===== src/rtl/bit_round_pkg.sv =====
// Shared definitions for the bit-serial round controller: defaults, FSM encoding
// and the wait-counter width helper.
package bit_round_pkg;

  localparam int unsigned NUM_BITS_DEF = 25;
  localparam int unsigned LANES_DEF    = 64;
  localparam int unsigned TIMEOUT_DEF  = 255;

  typedef enum logic [2:0] {
    ST_IDLE   = 3'd0,
    ST_LAUNCH = 3'd1,
    ST_WAIT   = 3'd2,
    ST_LOAD   = 3'd3,
    ST_NEXT   = 3'd4,
    ST_FLUSH  = 3'd5,
    ST_DONE   = 3'd6
  } round_state_t;

  function automatic int unsigned cnt_width(input int unsigned limit);
    return (limit == 0) ? 1 : $clog2(limit + 1);
  endfunction

  localparam int unsigned WAIT_CNT_W = cnt_width(TIMEOUT_DEF);

endpackage


===== src/rtl/round_wait_timer.sv =====
// Loadable up-counter with clear and enable; tc flags the last count before TERM.
module round_wait_timer #(
  parameter int unsigned WIDTH = 8,
  parameter int unsigned TERM  = 255
) (
  input  logic             clk,
  input  logic             rst,
  input  logic             clr,
  input  logic             load,
  input  logic [WIDTH-1:0] load_val,
  input  logic             en,
  output logic             tc
);

  logic [WIDTH-1:0] count;

  always_ff @(posedge clk or negedge rst) begin
    if (!rst) begin
      count <= '0;
    end else if (clr) begin
      count <= '0;
    end else if (load) begin
      count <= load_val;
    end else if (en) begin
      count <= count + WIDTH'(1);
    end
  end

  // High while the next enabled increment would reach TERM.
  assign tc = (count == WIDTH'(TERM - 1));

endmodule


===== src/rtl/bit_round_controller.sv =====
// Sequences NUM_BITS bit-serial rounds (launch, wait for column, load) and a final
// write-to-file pulse; column capture and all outputs are registered.
module bit_round_controller
  import bit_round_pkg::*;
#(
  parameter int unsigned NUM_BITS = NUM_BITS_DEF,
  parameter int unsigned LANES    = LANES_DEF,
  parameter int unsigned TIMEOUT  = TIMEOUT_DEF
) (
  input  logic             clk,
  input  logic             rst,
  input  logic             start,
  input  logic             abort,
  input  logic             col_valid,
  input  logic [LANES-1:0] col_in,
  output logic             round_start,
  output logic             ldn,
  output logic [31:0]      number,
  output logic [LANES-1:0] nIn,
  output logic             writeToFile,
  output logic             busy,
  output logic             done,
  output logic             timeout_err
);

  localparam int unsigned WAIT_W = cnt_width(TIMEOUT);
  localparam logic [31:0] LAST   = 32'(NUM_BITS - 1);

  round_state_t state;
  logic         wait_clr;
  logic         wait_en;
  logic         wait_tc;

  assign wait_clr = (state == ST_LAUNCH);
  assign wait_en  = (state == ST_WAIT) && !col_valid;

  round_wait_timer #(
    .WIDTH (WAIT_W),
    .TERM  (TIMEOUT)
  ) u_timer (
    .clk      (clk),
    .rst      (rst),
    .clr      (wait_clr),
    .load     (1'b0),
    .load_val ('0),
    .en       (wait_en),
    .tc       (wait_tc)
  );

  // Pulses are asserted on entry to their state so they are registered and
  // visible for exactly the one cycle spent in that state.
  always_ff @(posedge clk or negedge rst) begin
    if (!rst) begin
      state       <= ST_IDLE;
      round_start <= 1'b0;
      ldn         <= 1'b0;
      number      <= '0;
      nIn         <= '0;
      writeToFile <= 1'b0;
      busy        <= 1'b0;
      done        <= 1'b0;
      timeout_err <= 1'b0;
    end else begin
      round_start <= 1'b0;
      ldn         <= 1'b0;
      writeToFile <= 1'b0;
      if (abort) begin
        state <= ST_IDLE;
        busy  <= 1'b0;
        done  <= 1'b0;
      end else begin
        case (state)
          ST_IDLE, ST_DONE: begin
            if (start) begin
              state       <= ST_LAUNCH;
              round_start <= 1'b1;
              number      <= '0;
              busy        <= 1'b1;
              done        <= 1'b0;
              timeout_err <= 1'b0;
            end
          end
          ST_LAUNCH: state <= ST_WAIT;
          ST_WAIT: begin
            if (col_valid) begin
              nIn   <= col_in;
              ldn   <= 1'b1;
              state <= ST_LOAD;
            end else if (wait_tc) begin
              timeout_err <= 1'b1;
              busy        <= 1'b0;
              state       <= ST_IDLE;
            end
          end
          ST_LOAD: state <= ST_NEXT;
          ST_NEXT: begin
            if (number == LAST) begin
              writeToFile <= 1'b1;
              state       <= ST_FLUSH;
            end else begin
              number      <= number + 32'd1;
              round_start <= 1'b1;
              state       <= ST_LAUNCH;
            end
          end
          ST_FLUSH: begin
            busy  <= 1'b0;
            done  <= 1'b1;
            state <= ST_DONE;
          end
          default: begin
            busy  <= 1'b0;
            state <= ST_IDLE;
          end
        endcase
      end
    end
  end

endmodule


===== config.mk =====
export PLATFORM = asap7
export DESIGN_NAME = bit_round_controller
export DESIGN_NICKNAME = d
export VERILOG_FILES = /design/src/rtl/bit_round_pkg.sv /design/src/rtl/round_wait_timer.sv /design/src/rtl/bit_round_controller.sv
export SDC_FILE = /design/constraint.sdc
export NUM_CORES = 1
export LEC_CHECK = 0
export BUFFER_PORTS_ARGS = -buffer_cell BUFx2_ASAP7_75t_R
export CAP_MARGIN = 40
export CORE_ASPECT_RATIO = 1.2
export CORE_MARGIN = 2
export CORE_UTILIZATION = 25
export CORNER = WC
export CTS_BUF_LIST = BUFx4_ASAP7_75t_R BUFx8_ASAP7_75t_R
export CTS_CLUSTER_SIZE = 40
export DETAILED_ROUTE_END_ITERATION = 12
export SLEW_MARGIN = 5
export SYNTH_ARGS = -nofsm -noshare
export SYNTH_HDL_FRONTEND = slang
export SYNTH_SLANG_ARGS = --single-unit

===== constraint.sdc =====
# times in ps, capacitances in fF
create_clock -name clk -period 560 [get_ports clk]
set_input_delay 28 -clock clk [delete_from_list [all_inputs] [get_ports clk]]
set_output_delay 28 -clock clk [all_outputs]
set_load 0.5 [all_outputs]

==> results of run 1 <==
## cell type report
cell class / instances / area (µm²)
flip-flops and latches: 113 / 42.8
clock inverters: 9 / 0.700
fillers: 1494 / 206
tie cells: 113 / 4.94
repair buffers: 343 / 25.4
well taps: 146 / 4.26
multi-input cells: 335 / 32.4
inverters: 114 / 5.03
clock buffers: 23 / 3.66
## worst register-to-register path, stage by stage (launching register included)
cell and delay, ps:
DFFASRHQNx1 92, OR5x2 102, OR5x1 90, OR4x1 70, OR4x1 72, OR2x2 49
OA211x2 50
## timing repair
item	CTS	global route
hold buffers	138	0
setup buffers	0	0
hold endpoints to repair	116	0
## kinds of logic after synthesis
logic type | count (synthesis)
AND/OR/NAND/NOR | 202
buffers and inverters | 146
AO/OA/AOI/OAI | 123
flip-flops | 113
XOR/XNOR | 8
adder cells (fa/ha/maj) | 2
other | 1
## layer usage
metal / wire length (µm) / GRT usage (%) / part of all wire, % / vias to the layer above
M6: 0 / 0 / 0 / 0
M4: 282 / 3.04 / 12 / 84
M1: - / - / - / 2708
M7: 0 / 0 / 0 / -
M5: 96 / 1.63 / 4.1 / 0
M3: 1070 / 11.0 / 46 / 457
M2: 873 / 12.5 / 38 / 3836
## placed cells by master, fill, tap and decap left out, types with 5 or more instances in the layout
cell | synthesis | final
BUFx4 | 0 | 5
OR3x1 | 22 | 22
INVx1 | 113 | 112
OR4x1 | 17 | 17
BUFx2 | 29 | 335
NOR2x1 | 9 | 9
DFFASRHQNx1 | 113 | 113
OAI21x1 | 15 | 15
OR5x1 | 7 | 7
AND4x1 | 11 | 11
OA211x2 | 6 | 6
TIEHIx1 | 1 | 113
BUFx8 | 0 | 18
AND3x1 | 21 | 21
NAND2x1 | 14 | 14
AOI21x1 | 6 | 6
XOR2x2 | 5 | 5
AND2x2 | 76 | 76
OR2x2 | 11 | 11
AO21x1 | 81 | 81
OA21x2 | 7 | 7
## registers in the layout, summed over array words and instances, names as in the netlist
register	count
writeToFile	1
number	32
done	1
round_start	1
timeout_err	1
u_timer.count	8
state	3
busy	1
nIn	64
ldn	1
## cells in the mapped netlist
cell           n  share of area (%)
AND4x1        11                1.4
NAND2x1       14                1.5
NAND3x1        2               0.39
DFFASRHQNx1  113                 52
OR5x1          7               0.99
TIEHIx1        1              0.053
AOI211x1       2               0.42
AO221x1        1               0.18
OAI21x1       15                2.1
AOI21x1        6               0.85
MAJx2          2               0.32
NOR2x1         9               0.95
OR3x1         22                2.3
OR2x4          1               0.14
AND3x1        21                2.2
AO21x1        81                8.6
AOI22x1        1               0.18
OA211x2        6               0.85
OR3x2          2               0.25
AND3x2         2               0.25
INVx1        113                6.0
NOR3x1         1               0.19
AO32x1         4               0.56
AND5x1         4               0.56
XNOR2x2        3               0.58
BUFx2         29                2.6
XOR2x2         5               0.97
OR5x2          1               0.16
OR4x1         17                2.1
AND2x2        76                8.0
INVx2          1              0.070
OR4x2          1               0.14
OA21x2         7               0.86
BUFx6f         3               0.53
OR2x2         11                1.2
## power breakdown
part / leakage, nW / internal, mW / total, mW / switching, mW
Sequential: 233 / 0.235 / 0.252 / 0.0167
Combinational: 1050 / 0.116 / 0.217 / 0.100
Clock: 78.3 / 0.103 / 0.178 / 0.0755
## stage by stage
| step | setup TNS, ps | cells |
|---|---|---|
| floorplan | -30.7 | 707 |
| global placement | 0 | 1026 |
| detailed placement | 0 | 1026 |
| CTS | 0 | 1196 |
| global route | 0 | 1196 |
| finish | 0 | 1196 |
## worst paths after layout
path | endpoint | cells past startpoint
max reg2reg | number[29] | 6
min reg2reg | done | 1
max | number[29] | 6
max in group asynchronous | u_timer.count[6] | 5
min | nIn[16] | 5
min in group clk | nIn[43] | 5
==> impl_metrics.json, run 1 <==
{
  "synthAdderAreaFrac_pct": 0.317,
  "cap_violations": 0,
  "cp_slowest_cell": "OR5x2",
  "p_leak_nw": 1360,
  "cpPeakStageDelay_ps": 102,
  "routed_wl_um": 2320,
  "status": "completed",
  "dpl_cell_area_um2": 105,
  "relSlewSlack_pct": 32.5,
  "crit_buf_inv": 0,
  "fin_area_um2": 119,
  "mappedNetlistArea_um2": 82.8,
  "timing.rr.start": "number[8]",
  "synth_xor_area_share_pct": 1.55,
  "tightest_slew_ps": 216,
  "drt_iter0_markers": 150,
  "crit_family": "simple AND/OR/NAND/NOR gates",
  "place_congestion": 0.548,
  "n_antenna_cell": 0,
  "hold_path.class": "primary input to asynchronous set/reset pin",
  "synth_comb_area_leader": "simple AND/OR/NAND/NOR gates",
  "nNetsFinal": 1106,
  "start_util_pct": 25.4,
  "die_x_um": 20.6,
  "avgSynthCellArea_um2": 0.139,
  "ys_ff_latch": 113,
  "setup_violations": 0,
  "pre_cts_ws_ps": 29.1,
  "cp_cell_sequence": "OR5x2, OR5x1, OR4x1, OR4x1, OR2x2, OA211x2",
  "clockBufferDepth": 2,
  "synth_cell_types": 35,
  "synth_compound_area_share_pct": 14.6,
  "slew_violations": 0,
  "worst_hold_slack_ps": 13.6,
  "grt_pass1_vias": 6513,
  "dp_hpwl_um": 1690,
  "numClockSinks": 113,
  "cp.required_ps": 664,
  "hold_viol_final": 0,
  "fin_crit_sh_pct": 95.7,
  "worstPathMaxFanout": 4,
  "startpoint_type": "flop",
  "rows": 73,
  "grt_max_degree": 65,
  "cts_tree": "done",
  "max_freq_mhz": 1870,
  "r2r_slack_ps": 24,
  "finish.utilization_pct": 36.6,
  "wl_per_cell_um": 1.94,
  "drive_gt1_share_pct": 47.0,
  "worstSetupEndpointType": "flop",
  "power_density_nw_per_um2": 5430,
  "cts-buffers-inserted": 17,
  "min_period_ps": 536,
  "htree_levels": 4,
  "vias_per_cell": 5.92,
  "crit_start": "number[8]",
  "clock_skew_ps": 7.29,
  "die_height_um": 23.9,
  "path_clk_slew_ps": 22,
  "grtUsageTotal_pct": 5.76,
  "arrival_ps": 640,
  "yosys_warnings": 1,
  "grt_pass1_wl_um": 3580,
  "drcViolationCount": 0,
  "grt_overflow": 0,
  "ant_nets": 0,
  "io_pins": 171,
  "setup_ws_ps": 24.2,
  "die_area_um2": 493,
  "vias": 7085,
  "clockRootBuffer": "BUFx4",
  "synthSimpleGateAreaFrac_pct": 22.7,
  "yosysSeqAreaShare_pct": 51.7,
  "clk_latency_ps": 115,
  "peakVddDrop_v": 0.00283,
  "rsz0062_at_grt": "no",
  "syn_inst": 595,
  "path_class": "flop to flop",
  "coreArea_um2": 326,
  "dr.pass1.iters": 3,
  "area_growth_pct": 43.9,
  "port_buffers": 170,
  "crit_top_cell": "OR4x1",
  "power_uw": 647
}
(Power assumes the default switching activity.)
==> inputs of run 2 (changes only) <==
--- a/config.mk
+++ b/config.mk
@@ -14,7 +14,10 @@
 export CTS_BUF_LIST = BUFx4_ASAP7_75t_R BUFx8_ASAP7_75t_R
 export CTS_CLUSTER_SIZE = 40
 export DETAILED_ROUTE_END_ITERATION = 12
+export GPL_TIMING_DRIVEN = 0
 export SLEW_MARGIN = 5
 export SYNTH_ARGS = -nofsm -noshare
 export SYNTH_HDL_FRONTEND = slang
+export SYNTH_HIERARCHICAL = 1
+export SYNTH_MINIMUM_KEEP_SIZE = 0
 export SYNTH_SLANG_ARGS = --single-unit
==> impl_metrics.json, run 2 <==
{
  "status": "completed",
  "synthTopCellsByArea": "DFFASRHQNx1 49%, AO21x1 8.5%, AND3x1 8.2%, INVx1 5.8%, OR3x1 3.6%",
  "die_x_um": 21.1,
  "ant_nets": 0,
  "grt_pass1_wl_um": 4000,
  "reg_top3": "nIn (64), number (32), u_timer/count (8)",
  "tightest_slew_ps": 224,
  "final_common_cell": "BUFx2",
  "wl_per_cell_um": 2.05,
  "totalNegativeSetupSlack_ps": 0,
  "cp.required_ps": 641,
  "yosysSeqAreaShare_pct": 48.9,
  "routed_wl_um": 2630,
  "relSlewSlack_pct": 30.0,
  "clockBufferDepth": 2,
  "max_freq_mhz": 1810,
  "slew_violations": 0,
  "cts_tree": "done",
  "drcViolationCount": 0,
  "min_period_ps": 554,
  "place_congestion": 0.564,
  "synth_ff_type": "DFFASRHQNx1",
  "die_area_um2": 517,
  "coreArea_um2": 344,
  "vias_per_cell": 6.19,
  "worstSetupEndpointType": "flop",
  "clock_skew_ps": 9.94,
  "n_antenna_cell": 0,
  "power_uw": 687,
  "setup_violations": 0,
  "hold_viol_final": 0,
  "port_buffers": 170,
  "clockRootBuffer": "BUFx4",
  "r2r_slack_ps": 6,
  "largest-register": "nIn",
  "start_util_pct": 25.4,
  "dr.pass1.iters": 4,
  "syn_inst": 649,
  "drt_iter0_markers": 191,
  "grt_pass1_vias": 7318,
  "rows": 75,
  "p_leak_nw": 1380,
  "power_density_nw_per_um2": 5410,
  "synth_most_common_cell": "INVx1",
  "clk_latency_ps": 120,
  "dp_hpwl_um": 1920,
  "avgSynthCellArea_um2": 0.135,
  "io_pins": 171,
  "yosys_warnings": 33,
  "area_growth_pct": 44.9,
  "async_reset_ff_share_pct": 100,
  "layout_common_cells": "367 x BUFx2, 116 x INVx1, 113 x DFFASRHQNx1, 113 x TIEHIx1, 85 x AO21x1",
  "synth_common_cells": "116 x INVx1, 113 x DFFASRHQNx1, 85 x AO21x1, 82 x AND3x1, 41 x BUFx2",
  "grtUsageTotal_pct": 6.12,
  "peakVddDrop_v": 0.00133,
  "yosysTopAreaCell": "DFFASRHQNx1",
  "hold_path.class": "primary input to flop",
  "die_height_um": 24.5,
  "vias": 7959,
  "fin_crit_sh_pct": 98.9,
  "yosysTopAreaCellShare_pct": 48.9,
  "largest_reg_flops": 64,
  "rsz0062_at_grt": "no",
  "htree_levels": 4,
  "cts-buffers-inserted": 17,
  "path_class": "flop to flop",
  "startpoint_type": "flop",
  "nNetsFinal": 1192,
  "finish.utilization_pct": 36.8,
  "grt_max_degree": 50,
  "grt_overflow": 0,
  "synth_cell_types": 35,
  "drive_gt1_share_pct": 40.0,
  "arrival_ps": 635,
  "cap_violations": 0,
  "worstPathMaxFanout": 6,
  "path_clk_slew_ps": 25,
  "mappedNetlistArea_um2": 87.6,
  "ys_ff_latch": 113,
  "numClockSinks": 113
}
-- run 2: changes by cell type after synthesis, sizes merged, moves of 6 or more --
cell and change:
AND2 -64, AND3 +59, AND4 +10, BUF +13, NAND2 +6, OA21 +7, OR2 -7, OR3 +12
-- run 2: worst paths after layout --
| path | depth (start not counted) | start | end |
|---|---|---|---|
| hold / removal | 5 | col_valid | timeout_err |
| max in group asynchronous | 5 | rst | u_timer/count[5] |
| setup reg to reg | 8 | number[0] | number[16] |
| min in group asynchronous | 4 | rst | nIn[28] |
| setup / recovery | 8 | number[0] | number[16] |
| hold reg to reg | 2 | nIn[1] | nIn[1] |
-- run 2: what timing repair did --
action                                 4_1_cts  5_1_grt
endpoints found under the hold margin      181        1
setup endpoints to repair                   10        4
pin swaps                                    6        2
hold buffers                               139        1
resized for setup                            2        2
setup buffers                                9       11
-- run 2: cells by family after synthesis --
group,Yosys count,synth area share [%]
simple gates,230,24.7
buf+inv,162,9.78
compound gates,135,15.4
flops,113,48.9
xor+xnor,5,0.916
other cells,3,0.150
fa+ha+maj,1,0.150
-- run 2: metal layers --
metal  GRT usage (%)  part of all wire, %  wire length, µm
M7                 0                    0                0
M6                 0                    0                0
M5              1.77                  4.2              110
M4              3.01                   12              325
M3              11.5                   45             1180
M2              13.8                   38             1010
-- run 2: final cells by class --
class,count,area (µm²)
Buffer,44,3.46
Clock buffer,21,3.60
Clock inverter,11,0.962
Fill cell,1662,218
Inverter,117,5.13
Multi-Input combinational cell,371,36.0
Sequential cell,113,42.8
Tap cell,150,4.37
Tie cell,127,5.55
Timing Repair Buffer,332,24.9
-- run 2: power breakdown --
| group | internal, mW | switching, mW |
|---|---|---|
| Clock | 0.105 | 0.0812 |
| Sequential | 0.238 | 0.0195 |
| Combinational | 0.129 | 0.112 |
-- run 2: stage by stage --
stage,worst slack [ps],hold WS [ps],area (µm²),instances
floorplan,-9.08,-0.248,93.0,773
global placement,-42.4,68.7,110,1093
detailed placement,-42.4,34.6,111,1095
CTS,3.38,0.183,126,1274
global route,1.28,0.316,127,1286
finish,6.11,6.74,127,1286
-- run 2: critical path, cell delays in order, from the launching register on --
cell and delay, ps:
DFFASRHQNx1 93, BUFx6f 34, OR5x1 77, OR4x1 68
OR5x1 69, BUFx3 41, OR3x1 53, OR3x1 56
AOI22x1 24
==> inputs of run 3 (changes only) <==
--- a/config.mk
+++ b/config.mk
@@ -15,6 +15,7 @@
 export CTS_CLUSTER_SIZE = 40
 export DETAILED_ROUTE_END_ITERATION = 12
 export GPL_TIMING_DRIVEN = 0
+export HOLD_SLACK_MARGIN = 12.0
 export SLEW_MARGIN = 5
 export SYNTH_ARGS = -nofsm -noshare
 export SYNTH_HDL_FRONTEND = slang
==> impl_metrics.json, run 3 (synthesis results as in run 2) <==
{
  "ant_nets": 0,
  "io_pins": 171,
  "hold_path.class": "primary input to asynchronous set/reset pin",
  "n_antenna_cell": 0,
  "die_area_um2": 517,
  "cpPeakStageDelay_ps": 94,
  "clk_latency_ps": 120,
  "drt_iter0_markers": 173,
  "m3_length_um": 1240,
  "coreArea_um2": 344,
  "reg_top3": "nIn (64), number (32), u_timer/count (8)",
  "grtUsageTotal_pct": 6.31,
  "clockRootBuffer": "BUFx4",
  "dp_hpwl_um": 1920,
  "min_period_ps": 553,
  "status": "completed",
  "place_congestion": 0.564,
  "grt_pass1_vias": 7627,
  "cts_tree": "done",
  "power_uw": 692,
  "peakVddDrop_v": 0.00139,
  "vias_per_cell": 6.14,
  "tightest_slew_ps": 222,
  "routed_wl_um": 2720,
  "clockBufferDepth": 2,
  "largest-register": "nIn",
  "grt_overflow": 0,
  "p_leak_nw": 1520,
  "dpl_cell_area_um2": 111,
  "cp.required_ps": 642,
  "rsz0062_at_grt": "no",
  "p_switching_uw": 216,
  "path_clk_slew_ps": 24,
  "comb_power_share_pct": 35.7,
  "max_freq_mhz": 1810,
  "setup_ws_ps": 6.60,
  "pre_cts_ws_ps": -42.4,
  "worstSetupEndpointType": "flop",
  "path_class": "flop to flop",
  "clkPwrFrac_pct": 26.9,
  "clock_skew_ps": 10.1,
  "grt_pass1_wl_um": 4120,
  "cap_violations": 0,
  "grt_max_degree": 50,
  "nNetsFinal": 1255,
  "relSlewSlack_pct": 30.5,
  "cts-buffers-inserted": 17,
  "dpl.cell_count": 1095,
  "dr.pass1.iters": 4,
  "wl_per_cell_um": 2.02,
  "largest_reg_flops": 64,
  "switching_share_pct": 31.2,
  "drive_gt1_share_pct": 43.1,
  "numClockSinks": 113,
  "drcViolationCount": 0,
  "totalNegativeSetupSlack_ps": 0,
  "wl_m2_um": 1020,
  "die_x_um": 21.1,
  "htree_levels": 4,
  "layout.cells.non_filler": 1349,
  "arrival_ps": 635,
  "worst_hold_slack_ps": 13.9,
  "r2r_slack_ps": 7,
  "final_common_cell": "BUFx2",
  "start_util_pct": 25.4,
  "m4_length_um": 342,
  "multiInputGateArea_um2": 36.0,
  "fin_crit_sh_pct": 98.8,
  "port_buffers": 170,
  "layout_common_cells": "430 x BUFx2, 116 x INVx1, 113 x DFFASRHQNx1, 113 x TIEHIx1, 85 x AO21x1",
  "worstPathMaxFanout": 6,
  "cp_cell_sequence": "BUFx6f, OR5x1, OR4x1, OR5x1, BUFx3, OR3x1, OR3x1, AOI22x1",
  "finish.utilization_pct": 38.2,
  "hold_viol_final": 0,
  "area_growth_pct": 50.1,
  "startpoint_type": "flop",
  "die_height_um": 24.5,
  "fin_area_um2": 131,
  "rows": 75,
  "final-seq-area_um2": 42.8,
  "vias": 8278,
  "n_fill_cell": 1652,
  "internal-power_uw": 474,
  "seqPwrFrac_pct": 37.4,
  "cp_slowest_cell": "DFFASRHQNx1",
  "setup_violations": 0,
  "power_density_nw_per_um2": 5260,
  "slew_violations": 0
}
==> run 3: area by class of cell <==
cell class | instances | area share [%]
plain buffers | 44 | 2.63
clock buffers | 21 | 2.74
clock inverters | 11 | 0.732
inverters | 117 | 3.90
multi-input cells | 371 | 27.4
flip-flops and latches | 113 | 32.6
well taps | 150 | 3.33
tie cells | 127 | 4.23
repair buffers | 395 | 22.4
==> run 3: what timing repair did <==
item                                   in CTS  in global routing
resized for setup                           2                  2
setup endpoints to repair                  10                  4
setup buffers                               9                 11
hold buffers                              203                  0
pin swaps                                   6                  2
endpoints found under the hold margin     182                  0
==> run 3: final timing paths <==
check | endpoint | from | depth (start not counted)
worst min-delay path | nIn[28] | rst | 4
worst max-delay path | number[16] | number[0] | 8
min in group clk | done | start | 5
max in group asynchronous | u_timer/count[5] | rst | 5
worst min register to register | nIn[22] | nIn[22] | 2
worst max register to register | number[16] | number[0] | 8
==> run 3: power groups by stage <==
stage	clock [mW]	sequential, mW	combinational (mW)
finish	0.186	0.259	0.247
global placement	0	0.262	0.223
CTS	0.191	0.259	0.245
floorplan	0	0.260	0.128
global route	0.198	0.261	0.263
detailed placement	0	0.263	0.225
==> run 3: metal layers <==
layer | up-vias | share of wire, % | global-route usage (%)
M3 | 582 | 46 | 12.1
M5 | 2 | 4.0 | 1.73
M1 | 3149 | - | -
M7 | - | 0 | 0
M4 | 85 | 13 | 3.00
M6 | 0 | 0 | 0
M2 | 4460 | 38 | 14.1
==> run 3: critical path: cells and delay by family, from the launching register on <==
| kind | cells | cell delay, ps |
|---|---|---|
| AOI/OAI and AO/OA | 1 | 24 |
| buffers and inverters | 2 | 75 |
| DFF | 1 | 94 |
| and+or+nand+nor | 5 | 321 |
